<file path="src/rtl/y_event_window_counter.sv">
`default_nettype none
// ============================================================================
//  Module   : y_event_window_counter
//  Purpose  : Counts rising edges of the upstream Y level over fixed windows
//             of WIN_LEN clock cycles and hands each window's count to a
//             consumer over a valid/ready port.
//  Revision : 1.0  initial release
// ----------------------------------------------------------------------------
//  Parameters
//    WIN_LEN    window length in clk cycles (2..65535)
//    CNT_W      event-count width; the count saturates at 2**CNT_W-1
//  Ports
//    clk        in   1      clock, rising edge
//    rst_n      in   1      asynchronous active-low reset
//    en         in   1      1 = run windows back to back, 0 = stop/abort
//    y_in       in   1      Y level, synchronous to clk
//    cnt_out    out  CNT_W  edge count of the completed window
//    cnt_valid  out  1      cnt_out holds an unconsumed result
//    cnt_ready  in   1      result accepted when cnt_valid & cnt_ready
//    busy       out  1      1 whenever the block is not idle
//    cnt_ovf    out  1      (Y_CNT_OVF_EN only) window count saturated
//  Build option
//    Y_CNT_OVF_EN  when defined, adds the cnt_ovf output and the internal
//                  overflow flag; otherwise saturation is silent.
// ============================================================================
module y_event_window_counter #(
    parameter int WIN_LEN = 16,
    parameter int CNT_W   = 5
) (
    input  logic             clk,
    input  logic             rst_n,
    input  logic             en,
    input  logic             y_in,
    output logic [CNT_W-1:0] cnt_out,
    output logic             cnt_valid,
    input  logic             cnt_ready,
    output logic             busy
`ifdef Y_CNT_OVF_EN
    ,
    output logic             cnt_ovf
`endif
);

    localparam int                 c_WIN_W    = (WIN_LEN > 1) ? $clog2(WIN_LEN) : 1;
    localparam logic [c_WIN_W-1:0] c_WIN_LAST = c_WIN_W'(WIN_LEN - 1);
    localparam logic [CNT_W-1:0]   c_CNT_MAX  = {CNT_W{1'b1}};

    typedef enum logic [1:0] {
        S_IDLE = 2'd0,
        S_RUN  = 2'd1,
        S_HOLD = 2'd2
    } state_t;

    // ------------------------------------------------------------------
    // State and datapath registers
    // ------------------------------------------------------------------
    state_t             r_state;
    logic               r_y_prev;
    logic [c_WIN_W-1:0] r_win_cnt;
    logic [CNT_W-1:0]   r_evt_cnt;
    logic [CNT_W-1:0]   r_cnt_out;
    logic               r_cnt_valid;

    state_t             w_state_nxt;
    logic [c_WIN_W-1:0] w_win_nxt;
    logic [CNT_W-1:0]   w_evt_nxt;
    logic [CNT_W-1:0]   w_out_nxt;
    logic               w_valid_nxt;

`ifdef Y_CNT_OVF_EN
    logic               r_ovf_flag;
    logic               r_cnt_ovf;
    logic               w_ovf_flag_nxt;
    logic               w_cnt_ovf_nxt;
    logic               w_ovf_flag_upd;
`endif

    logic               w_edge;
    logic               w_at_max;
    logic [CNT_W-1:0]   w_evt_upd;
    logic               w_accept;

    // Edge is taken against the previous cycle's sample, which is tracked in
    // every state so the first sample of a window sees the true prior level.
    assign w_edge    = y_in & ~r_y_prev;
    assign w_at_max  = (r_evt_cnt == c_CNT_MAX);
    assign w_evt_upd = (w_edge && !w_at_max) ? (r_evt_cnt + CNT_W'(1)) : r_evt_cnt;
    assign w_accept  = r_cnt_valid & cnt_ready;

`ifdef Y_CNT_OVF_EN
    // An edge arriving while the count is already pinned at max is lost.
    assign w_ovf_flag_upd = r_ovf_flag | (w_edge & w_at_max);
`endif

    // ------------------------------------------------------------------
    // Next-state / next-value logic
    // ------------------------------------------------------------------
    always_comb begin
        w_state_nxt = r_state;
        w_win_nxt   = r_win_cnt;
        w_evt_nxt   = r_evt_cnt;
        w_out_nxt   = r_cnt_out;
        w_valid_nxt = r_cnt_valid;
`ifdef Y_CNT_OVF_EN
        w_ovf_flag_nxt = r_ovf_flag;
        w_cnt_ovf_nxt  = r_cnt_ovf;
`endif

        case (r_state)
            S_IDLE: begin
                if (en) begin
                    w_state_nxt = S_RUN;
                    w_win_nxt   = '0;
                    w_evt_nxt   = '0;
`ifdef Y_CNT_OVF_EN
                    w_ovf_flag_nxt = 1'b0;
`endif
                end
            end

            S_RUN: begin
                if (!en) begin
                    // Abort: the partial count is simply abandoned; counters
                    // are cleared again on the next window entry.
                    w_state_nxt = S_IDLE;
                end else begin
                    w_evt_nxt = w_evt_upd;
`ifdef Y_CNT_OVF_EN
                    w_ovf_flag_nxt = w_ovf_flag_upd;
`endif
                    if (r_win_cnt == c_WIN_LAST) begin
                        // Last sample of the window: its edge is included.
                        w_out_nxt   = w_evt_upd;
                        w_valid_nxt = 1'b1;
                        w_state_nxt = S_HOLD;
`ifdef Y_CNT_OVF_EN
                        w_cnt_ovf_nxt = w_ovf_flag_upd;
`endif
                    end else begin
                        w_win_nxt = r_win_cnt + c_WIN_W'(1);
                    end
                end
            end

            S_HOLD: begin
                // Edges are ignored here; the result stays put until taken.
                if (w_accept) begin
                    w_valid_nxt = 1'b0;
                    if (en) begin
                        w_state_nxt = S_RUN;
                        w_win_nxt   = '0;
                        w_evt_nxt   = '0;
`ifdef Y_CNT_OVF_EN
                        w_ovf_flag_nxt = 1'b0;
`endif
                    end else begin
                        w_state_nxt = S_IDLE;
                    end
                end
            end

            default: begin
                w_state_nxt = S_IDLE;
                w_valid_nxt = 1'b0;
            end
        endcase
    end

    // ------------------------------------------------------------------
    // Registers
    // ------------------------------------------------------------------
    always_ff @(posedge clk or negedge rst_n) begin
        if (!rst_n) begin
            r_state     <= S_IDLE;
            r_y_prev    <= 1'b0;
            r_win_cnt   <= '0;
            r_evt_cnt   <= '0;
            r_cnt_out   <= '0;
            r_cnt_valid <= 1'b0;
`ifdef Y_CNT_OVF_EN
            r_ovf_flag  <= 1'b0;
            r_cnt_ovf   <= 1'b0;
`endif
        end else begin
            r_state     <= w_state_nxt;
            r_y_prev    <= y_in;
            r_win_cnt   <= w_win_nxt;
            r_evt_cnt   <= w_evt_nxt;
            r_cnt_out   <= w_out_nxt;
            r_cnt_valid <= w_valid_nxt;
`ifdef Y_CNT_OVF_EN
            r_ovf_flag  <= w_ovf_flag_nxt;
            r_cnt_ovf   <= w_cnt_ovf_nxt;
`endif
        end
    end

    assign cnt_out   = r_cnt_out;
    assign cnt_valid = r_cnt_valid;
    assign busy      = (r_state != S_IDLE);
`ifdef Y_CNT_OVF_EN
    assign cnt_ovf   = r_cnt_ovf;
`endif

endmodule
`default_nettype wire

</file>
<file path="config.mk">
export PLATFORM = asap7
export DESIGN_NAME = y_event_window_counter
export DESIGN_NICKNAME = d
export VERILOG_FILES = /design/src/rtl/y_event_window_counter.sv
export SDC_FILE = /design/constraint.sdc
export NUM_CORES = 1
export LEC_CHECK = 0
export ABC_CLOCK_PERIOD_IN_PS = 730
export CAP_MARGIN = 10
export CORE_UTILIZATION = 56
export CORNER = WC
export CTS_CLUSTER_SIZE = 24
export DETAILED_ROUTE_END_ITERATION = 8
export DONT_BUFFER_PORTS = 1
export PLACE_DENSITY_LB_ADDON = 0.08
export RECOVER_POWER = 50
export SYNTH_ARGS = -nofsm -noshare
export SYNTH_HDL_FRONTEND = slang
export SYNTH_SLANG_ARGS = --single-unit
</file>
<file path="constraint.sdc">
# times in ps, capacitances in fF
create_clock -name clk -period 730 [get_ports clk]
set_input_delay 73 -clock clk [delete_from_list [all_inputs] [get_ports clk]]
set_output_delay 73 -clock clk [all_outputs]
set_load 2 [all_outputs]
</file>
# Word-level counts from Yosys, hierarchy flattened
# Index checks and enable logic that the tools add are counted.
totals:
  reg_bits: 18
  latchBits: 0
  ramBits: 0
  rom_bits: 0
  in_bits: 5
  out_inout_bits: 7
  word_cells: 52
  n_memories: 0
op_classes:
  addsub: 2
  n_mul: 0
  div: 0
  n_lt_le_gt_ge: 0
  n_eq_ne: 10
  n_shift: 0
  muxes: 20
  bitwise_logic: 4
  reduce_logical: 10
ops:
  columns: ["op", "n"]
  rows:
  - ["5-bit 2-to-1 mux", 4]
  - ["4-bit 2-to-1 mux", 4]
  - ["5-bit case mux with 3 select lines", 1]
  - ["4-bit case mux with 3 select lines", 1]
  - ["2-bit inequality test (second input constant)", 5]
  - ["3-bit AND reduction", 3]
  - ["2-bit 2-to-1 mux", 4]
  - ["4-bit AND reduction", 2]
  - ["2-bit case mux with 3 select lines", 1]
  - ["5-bit by 1-bit adder with 5-bit output (second input constant)", 1]
  - ["5-bit == test (second input constant)", 1]
  - ["4-bit by 1-bit adder with 4-bit output (second input constant)", 1]
  - ["4-bit == test (second input constant)", 1]
  - ["1-bit 2-to-1 mux", 4]
  - ["3-bit inequality test (second input constant)", 1]
  - ["1-bit case mux with 3 select lines", 1]
  - ["3-bit nonzero test", 1]
  - ["1-bit AND", 2]
  - ["2-bit by 1-bit == test with 1-bit output (second input constant)", 1]
  - ["2-bit == test (second input constant)", 1]
  - ["2-bit logical NOT", 1]
  - ["1-bit inverter", 2]
  - ["2-bit nonzero test", 1]
  - ["1-bit logical AND", 1]
  - ["1-bit logical NOT", 1]

# Logic depth before layout (Yosys ltp)
# Gate-level depths: netlist (run 1).
logic_depth:
  word_depth: 6
  depth_mapped: 6
  depth_no_buf: 4

# Least setup slack after synthesis (run 1)
# OpenSTA, ideal clock, no wires.
synth_path:
  kind: "register to register"
  startpoint: "register r_win_cnt[0]"
  endpoint: "register r_cnt_out[4], in the netlist cnt_out[4]"
  setup_ps: 34.0
  arrival_time_ps: 351.0
  required_ps: 696.0
  setup_slack_ps: 345.0
  path_stages_with_launch: 6
  n_path_buf: 1
  synth_period_minus_slack_ps: 385.0
  path_cell_list: "DFFASRHQNx1 -> OR4x1 -> OR4x1 -> BUFx6f -> NAND2x1 -> OA21x2"
synth_between:
  elab_chain_cells: 2
synth_rtl:
  columns: ["element", "line_no", "text"]
  rows:
  - ["from (decl)", "59", "logic [c_WIN_W-1:0] r_win_cnt;"]
  - ["from (signal assigned)", "187", "r_win_cnt <= w_win_nxt;"]
  - ["4-bit == test", "131", "if (r_win_cnt == c_WIN_LAST) begin"]
  - ["3-bit AND reduction (no source line)", null, null]
  - ["to (signal assigned)", "189", "r_cnt_out <= w_out_nxt;"]
  - ["to (decl)", "61", "logic [CNT_W-1:0] r_cnt_out;"]
# Every way passes these cells.
# A chain may end at the register's enable or synchronous reset.

# Worst setup path after layout (run 1)
# Same ends and word-level chain as after synthesis.

==> run summary, run 1 <==
Max VDD drop = 1.558 mV
Area Growth Syn to Fin = 12.15%
Vias in the first global route = 873
Int Power = 0.03038 mW
Hold Buf Count CTS = 3
Via/cell ratio = 6.097
M4 Wirelength = 18 um
Layout cell share with drive strength beyond 1 = 0.2119
TritonCTS clock tree = built
Flop and latch count out of synthesis = 18
CTS HTree Levels = 1
Worst setup margin = 309.2 ps
FP Rows = 18
CP Launch Type = flop
Antenna-violating nets left = 0
Die area = 50.58 um2
Pleak = 136.4 nW
Skew final = 6.514 ps
Pre-CTS WS = 315.1 ps
Final hold violation count = 0
Vias = 939
Fin. max-slew vios = 0
CP Data Arrival Time = 463 ps
Hpwl dp = 173.5 um
Die H = 7.112 um
Sequential share of the synthesized area = 0.4661
Post-Route WL = 226 um
Max-slew headroom = 0.4913
Worst path slowest cell = DFFASRHQNx1
Maximum capacitance violations = 0
Switching pwr = 0.01432 mW
Clk root buf = BUFx2
Crit path cell chain = OR4x1 > OR4x1 > NAND2x1 > OA21x2
Min-Delay Path Class = primary input to asynchronous set/reset pin
WL M2 = 80 um
Combinational power share = 0.205
Drt wl/cell = 1.468 um
Clock slew at reported path FFs = 48 ps
Largest net degree at the start of global routing = 19
Crit. End Element = flop
Placer Congestion = 0.4992
RSZ-0062 raised after global routing = false
Routed length on M3 = 117 um
Achievable clock frequency = 2376 MHz
CP Buf/Inv Count = 0
Drt pass-1 iters = 2
Final period util = 0.5765
Crit Path Class = flop to flop
Nets = 124
Post_cts resized = 0
PwrDens = 2732 mW/mm2
Gr usage total = 0.05934
Crit path time final = 420.8 ps
Crit path max-delay family = simple AND/OR/NAND/NOR gates
DRC viols = 0
Setup Viol. Count Final = 0
CTS buffer count = 3
Later-pin clock latency in the skew report = 67 ps
Uppermost layer routed = M5
Max FO, Critical Path = 12
Seq pwr share = 0.488
Run status = complete, no violations
Clock tree buffer depth = 2
# clock sinks = 18
Worst path required time = 772 ps
First-pass GRT wire length = 379 um
Crit-path max cell delay = 128 ps
Unique masters post-synth = 27
Antenna diode count = 0
Core area = 24.67 um2
Initial drt markers = 28
Ports = 12
Gr ovfl total = 0
Syn_area_per_cell = 0.1464 um2
Initial Utilization = 0.5934
Slew @ Worst Pin = 162.8 ps
Syn. warnings = 1
Gate Count Post-Synth = 100
# Post-CTS Setup Buffers = 0
Setup TNS = 0 ps
Clock share of power = 0.307
Die width = 7.112 um
Net Sw Frac = 0.3194
Port buffer count = 0
Top cell by count, worst path = OR4x1
Area of the mapped netlist = 14.64 um2
## per-stage QoR
step	hold WS (ps)	total power, mW	instances	utilization	instance area, um2
finish	8.892	0.04484	154	0.6655	16.42
CTS	10.02	0.04500	154	0.6655	16.42
global route	7.552	0.04642	154	0.6655	16.42
detailed placement	45.09	0.03092	147	0.6407	15.80
floorplan	44.75	0.03058	117	-	15.38
global placement	45.15	0.03081	147	0.6407	15.80
## per-layer routing
metal / track usage / vias up
M7: 0 / -
M6: 0 / 0
M5: 0.02218 / 0
M4: 0.01753 / 16
M3: 0.1296 / 41
M2: 0.1182 / 523
M1: - / 359
## area by class of cell
class / instances / area, um2
clock buffer: 4 / 0.3937
fill: 139 / 8.252
tie: 18 / 0.7873
timing repair buffer: 3 / 0.2187
tap: 36 / 1.050
sequential: 18 / 6.823
multi-input combinational: 58 / 6.386
inverter: 17 / 0.7582
## kinds of logic after synthesis
logic type,synth area share
buffers and inverters,0.09462
flip-flops,0.4661
AND/OR/NAND/NOR,0.1643
AO/OA/AOI/OAI,0.2719
other,0.002988
## synth_stat cells
cell type    count  area, um2
DFFASRHQNx1     18      6.823
INVx1           16     0.6998
NAND2x1          7     0.6124
AO21x1           6     0.5249
OA21x2           6     0.6124
AOI211x1         5     0.8748
AND2x2           4     0.3499
OR4x1            4     0.4082
AND3x1           3     0.2624
AOI21x1          3     0.3499
BUFx3            3     0.2624
OAI21x1          3     0.3499
OR3x1            3     0.2624
AO21x2           2     0.2041
AOI22x1          2     0.2916
BUFx6f           2     0.2916
NOR2x1           2     0.1750
OA211x2          2     0.2333
AND3x2           1     0.1021
AND5x1           1     0.1166
AO32x1           1     0.1166
AOI221x1         1     0.2041
BUFx2            1    0.07290
INVx2            1    0.05832
OA31x2           1     0.2187
OR4x2            1     0.1166
TIEHIx1          1    0.04374
## power by group through the flow
stage / registers [mW] / clock network [mW] / logic (mW)
CTS: 0.0219 / 0.0140 / 0.00916
global placement: 0.0224 / 0 / 0.00845
detailed placement: 0.0224 / 0 / 0.00851
finish: 0.0219 / 0.0138 / 0.00919
global route: 0.0220 / 0.0147 / 0.00966
floorplan: 0.0221 / 0 / 0.00845
## state kept, by name, summed over array words and instances (netlist names)
| signal | flops |
|---|---|
| r_evt_cnt | 5 |
| r_y_prev | 1 |
| r_state | 2 |
| cnt_valid | 1 |
| r_win_cnt | 4 |
| cnt_out | 5 |
## final timing paths
check                                               from                        to  slack (ps)  depth (start not counted)
worst max register to register  r_win_cnt[0]$_DFFE_PN0P_    cnt_out[4]$_DFFE_PN0P_         309                          4
min in group clk                               cnt_ready    r_state[1]$_DFFE_PN0P_          25                          2
worst min register to register  r_win_cnt[3]$_DFFE_PN0P_  r_win_cnt[3]$_DFFE_PN0P_          91                          1
worst max-delay path            r_win_cnt[0]$_DFFE_PN0P_    cnt_out[4]$_DFFE_PN0P_         309                          4
max in group asynchronous                          rst_n     cnt_valid$_DFFE_PN0P_         685                          1
worst min-delay path                               rst_n        r_y_prev$_DFF_PN0_           9                          1
## layout by cell type, fill, tap and decap left out, types with 2 or more instances in the layout
master | netlist | layout
BUFx2 | 1 | 6
OA211x2 | 2 | 2
DFFASRHQNx1 | 18 | 18
TIEHIx1 | 1 | 18
OAI21x1 | 3 | 3
AOI211x1 | 5 | 5
NAND2x1 | 7 | 7
AND2x2 | 4 | 4
OR4x1 | 4 | 4
AO21x2 | 2 | 2
NOR2x1 | 2 | 2
OA21x2 | 6 | 6
AOI22x1 | 2 | 2
INVx1 | 16 | 16
AND3x1 | 3 | 3
OR3x1 | 3 | 3
AO21x1 | 6 | 6
AOI21x1 | 3 | 3
Note: power is estimated with default switching activity, not from simulation.
==> run 2, diff against run 1 <==
--- a/config.mk
+++ b/config.mk
@@ -5,7 +5,7 @@
 export SDC_FILE = /design/constraint.sdc
 export NUM_CORES = 1
 export LEC_CHECK = 0
-export ABC_CLOCK_PERIOD_IN_PS = 730
+export ABC_CLOCK_PERIOD_IN_PS = 390
 export CAP_MARGIN = 10
 export CORE_UTILIZATION = 56
 export CORNER = WC
==> constraint.sdc (replaced) <==
# times in ps, capacitances in fF
create_clock -name clk -period 390 [get_ports clk]
set_input_delay 39 -clock clk [delete_from_list [all_inputs] [get_ports clk]]
set_output_delay 39 -clock clk [all_outputs]
set_load 2 [all_outputs]
==> run 2 against run 1 <==
Against the previous run: via count up 7.7%; flip-flop and latch count unchanged; die area stayed put; critical path depth is the same; sequential power grew 81%; highest routed layer unchanged.
==> run summary, run 2 (same netlist as run 1, synthesis figures left out) <==
Run status = complete, no violations
Cells on worst reg2reg path = 4 (unchanged)
Initial Utilization = 0.5934 (unchanged)
RSZ-0062 raised after global routing = false
Later-pin clock latency in the skew report = 65 ps (about the same)
Initial drt markers = 22 (-21%)
Worst setup margin = 16.15 ps (-293.0 ps)
Clock tree buffer depth = 2 (unchanged)
FF-to-FF End = cnt_out[0]$_DFFE_PN0P_
Vias in the first global route = 1022 (+17%)
RR Startpoint = r_win_cnt[1]$_DFFE_PN0P_
Combinational power share = 0.268 (+0.063)
Skew final = 5.602 ps (-0.9118 ps)
DRC viols = 0 (unchanged)
Min-Delay Path Class = primary input to asynchronous set/reset pin
Vias = 1011 (+7.7%)
Clock share of power = 0.232 (-0.075)
Die width = 7.112 um (unchanged)
Setup TNS = 0 ps (unchanged)
Pleak = 147.9 nW (+8.4%)
Clk root buf = BUFx2
Crit path time final = 373.9 ps (-46.97 ps)
Achievable clock frequency = 2675 MHz (+13%)
Switching pwr = 0.02696 mW (+88%)
Drt pass-1 iters = 2 (unchanged)
Die H = 7.112 um (unchanged)
Worst path required time = 429 ps (-343 ps)
# clock sinks = 18 (unchanged)
Max-slew headroom = 0.6207 (+0.1294)
Slew @ Worst Pin = 121.4 ps (-41.41 ps)
Clock slew at reported path FFs = 45 ps (-3 ps)
Die area = 50.58 um2 (unchanged)
Via/cell ratio = 6.127 (+0.49%)
Gr ovfl total = 0 (unchanged)
Most frequent cells in the layout = 18 x BUFx2, 18 x DFFASRHQNx1, 18 x TIEHIx1
Port buffer count = 0 (unchanged)
Placed instance area = 16.46 um2 (+4.2%)
Area Growth Syn to Fin = 17.03%
Fin. max-slew vios = 0 (unchanged)
Net Sw Frac = 0.3398 (+0.02036)
CP Launch Type = flop
FP Rows = 18 (unchanged)
Maximum capacitance violations = 0 (unchanged)
Post-Route WL = 246 um (+8.8%)
Gr usage total = 0.06558 (+0.006240)
PwrDens = 4631 mW/mm2 (+70%)
Max VDD drop = 2.842 mV (+82%)
# Post-CTS Setup Buffers = 0 (unchanged)
Int Power = 0.05223 mW (+72%)
Core area = 24.67 um2 (unchanged)
FF-to-FF setup slack = 16 ps (-293 ps)
Ports = 12 (unchanged)
CTS HTree Levels = 1 (unchanged)
TritonCTS clock tree = built
Crit Path Class = flop to flop
First-pass GRT wire length = 426 um (+12%)
Largest net degree at the start of global routing = 19 (unchanged)
Antenna-violating nets left = 0 (unchanged)
Nets = 136 (+9.7%)
CP Data Arrival Time = 413 ps (-50 ps)
Final instance area = 17.13 um2 (+4.4%)
Setup Viol. Count Final = 0 (unchanged)
CTS buffer count = 3 (unchanged)
Drt wl/cell = 1.491 um (+1.6%)
Max FO, Critical Path = 11 (-1)
Placer Congestion = 0.4935 (-1.1%)
Hpwl dp = 190.6 um (+9.9%)
Crit. End Element = flop
Final hold violation count = 0 (unchanged)
Layout cell share with drive strength beyond 1 = 0.2868 (+0.07496)
Seq pwr share = 0.500 (+0.012)
Pre-CTS WS = 4.091 ps (-311.0 ps)
Antenna diode count = 0 (unchanged)
Final period util = 0.9586 (+0.3821)
==> run 2: how the worst max path moves through the flow <==
stage	startpoint	to	slack (ps)	cells past startpoint
after global routing	r_win_cnt[1]$_DFFE_PN0P_	cnt_out[3]$_DFFE_PN0P_	11	4
final	r_win_cnt[1]$_DFFE_PN0P_	cnt_out[0]$_DFFE_PN0P_	16	4
after detailed placement	r_win_cnt[1]$_DFFE_PN0P_	cnt_out[2]$_DFFE_PN0P_	4	4
after floorplan	r_win_cnt[0]$_DFFE_PN0P_	cnt_out[4]$_DFFE_PN0P_	5	5
after CTS	r_win_cnt[1]$_DFFE_PN0P_	cnt_out[4]$_DFFE_PN0P_	2	4
after global placement	r_win_cnt[3]$_DFFE_PN0P_	cnt_out[2]$_DFFE_PN0P_	12	4
==> run 2: routing by layer <==
layer / global-route usage / wire length, um
M3: 0.1396 / 126
M4: 0.01586 / 16
M7: 0 / 0
M5: 0.02304 / 10
M6: 0 / 0
M2: 0.1394 / 94
==> run 2: layout make-up <==
type	count	area, um2
well taps	36	1.050
inverters	17	0.7582
repair buffers	15	1.094
tie cells	18	0.7873
multi-input cells	58	6.401
clock buffers	3	0.2187
flip-flops and latches	18	6.823
fillers	138	7.538
==> run 2: repair_timing <==
action	CTS	global route
hold buffers	6	0
endpoints found under the setup margin	0	3
endpoints found under the hold margin	21	0
gates resized for setup	0	1
==> run 2: worst max-delay path, cell delays in order, from the launching register on <==
cell and delay, ps:
DFFASRHQNx1 102, OR4x1 72, OR4x2 107, AOI211x1 32, AO21x2 32
==> run 2: power groups by stage <==
stage / registers (mW) / logic (mW) / clock network, mW
2_1_floorplan: 0.0414 / 0.0157 / 0
3_3_place_gp: 0.0405 / 0.0195 / 0
3_5_place_dp: 0.0407 / 0.0197 / 0
4_1_cts: 0.0396 / 0.0213 / 0.0185
5_1_grt: 0.0400 / 0.0225 / 0.0199
6_report: 0.0396 / 0.0213 / 0.0184
==> run 2: stage by stage <==
| step | power (mW) | std cells | util | hold slack [ps] |
|---|---|---|---|---|
| final | 0.07933 | 165 | 0.6944 | 2.432 |
| after global routing | 0.08240 | 165 | 0.6944 | 4.185 |
| after CTS | 0.07937 | 165 | 0.6939 | 2.681 |
| after detailed placement | 0.06035 | 156 | 0.6673 | 11.15 |
| after global placement | 0.05995 | 156 | 0.6673 | 11.15 |
| after floorplan | 0.05711 | 117 | - | 10.75 |
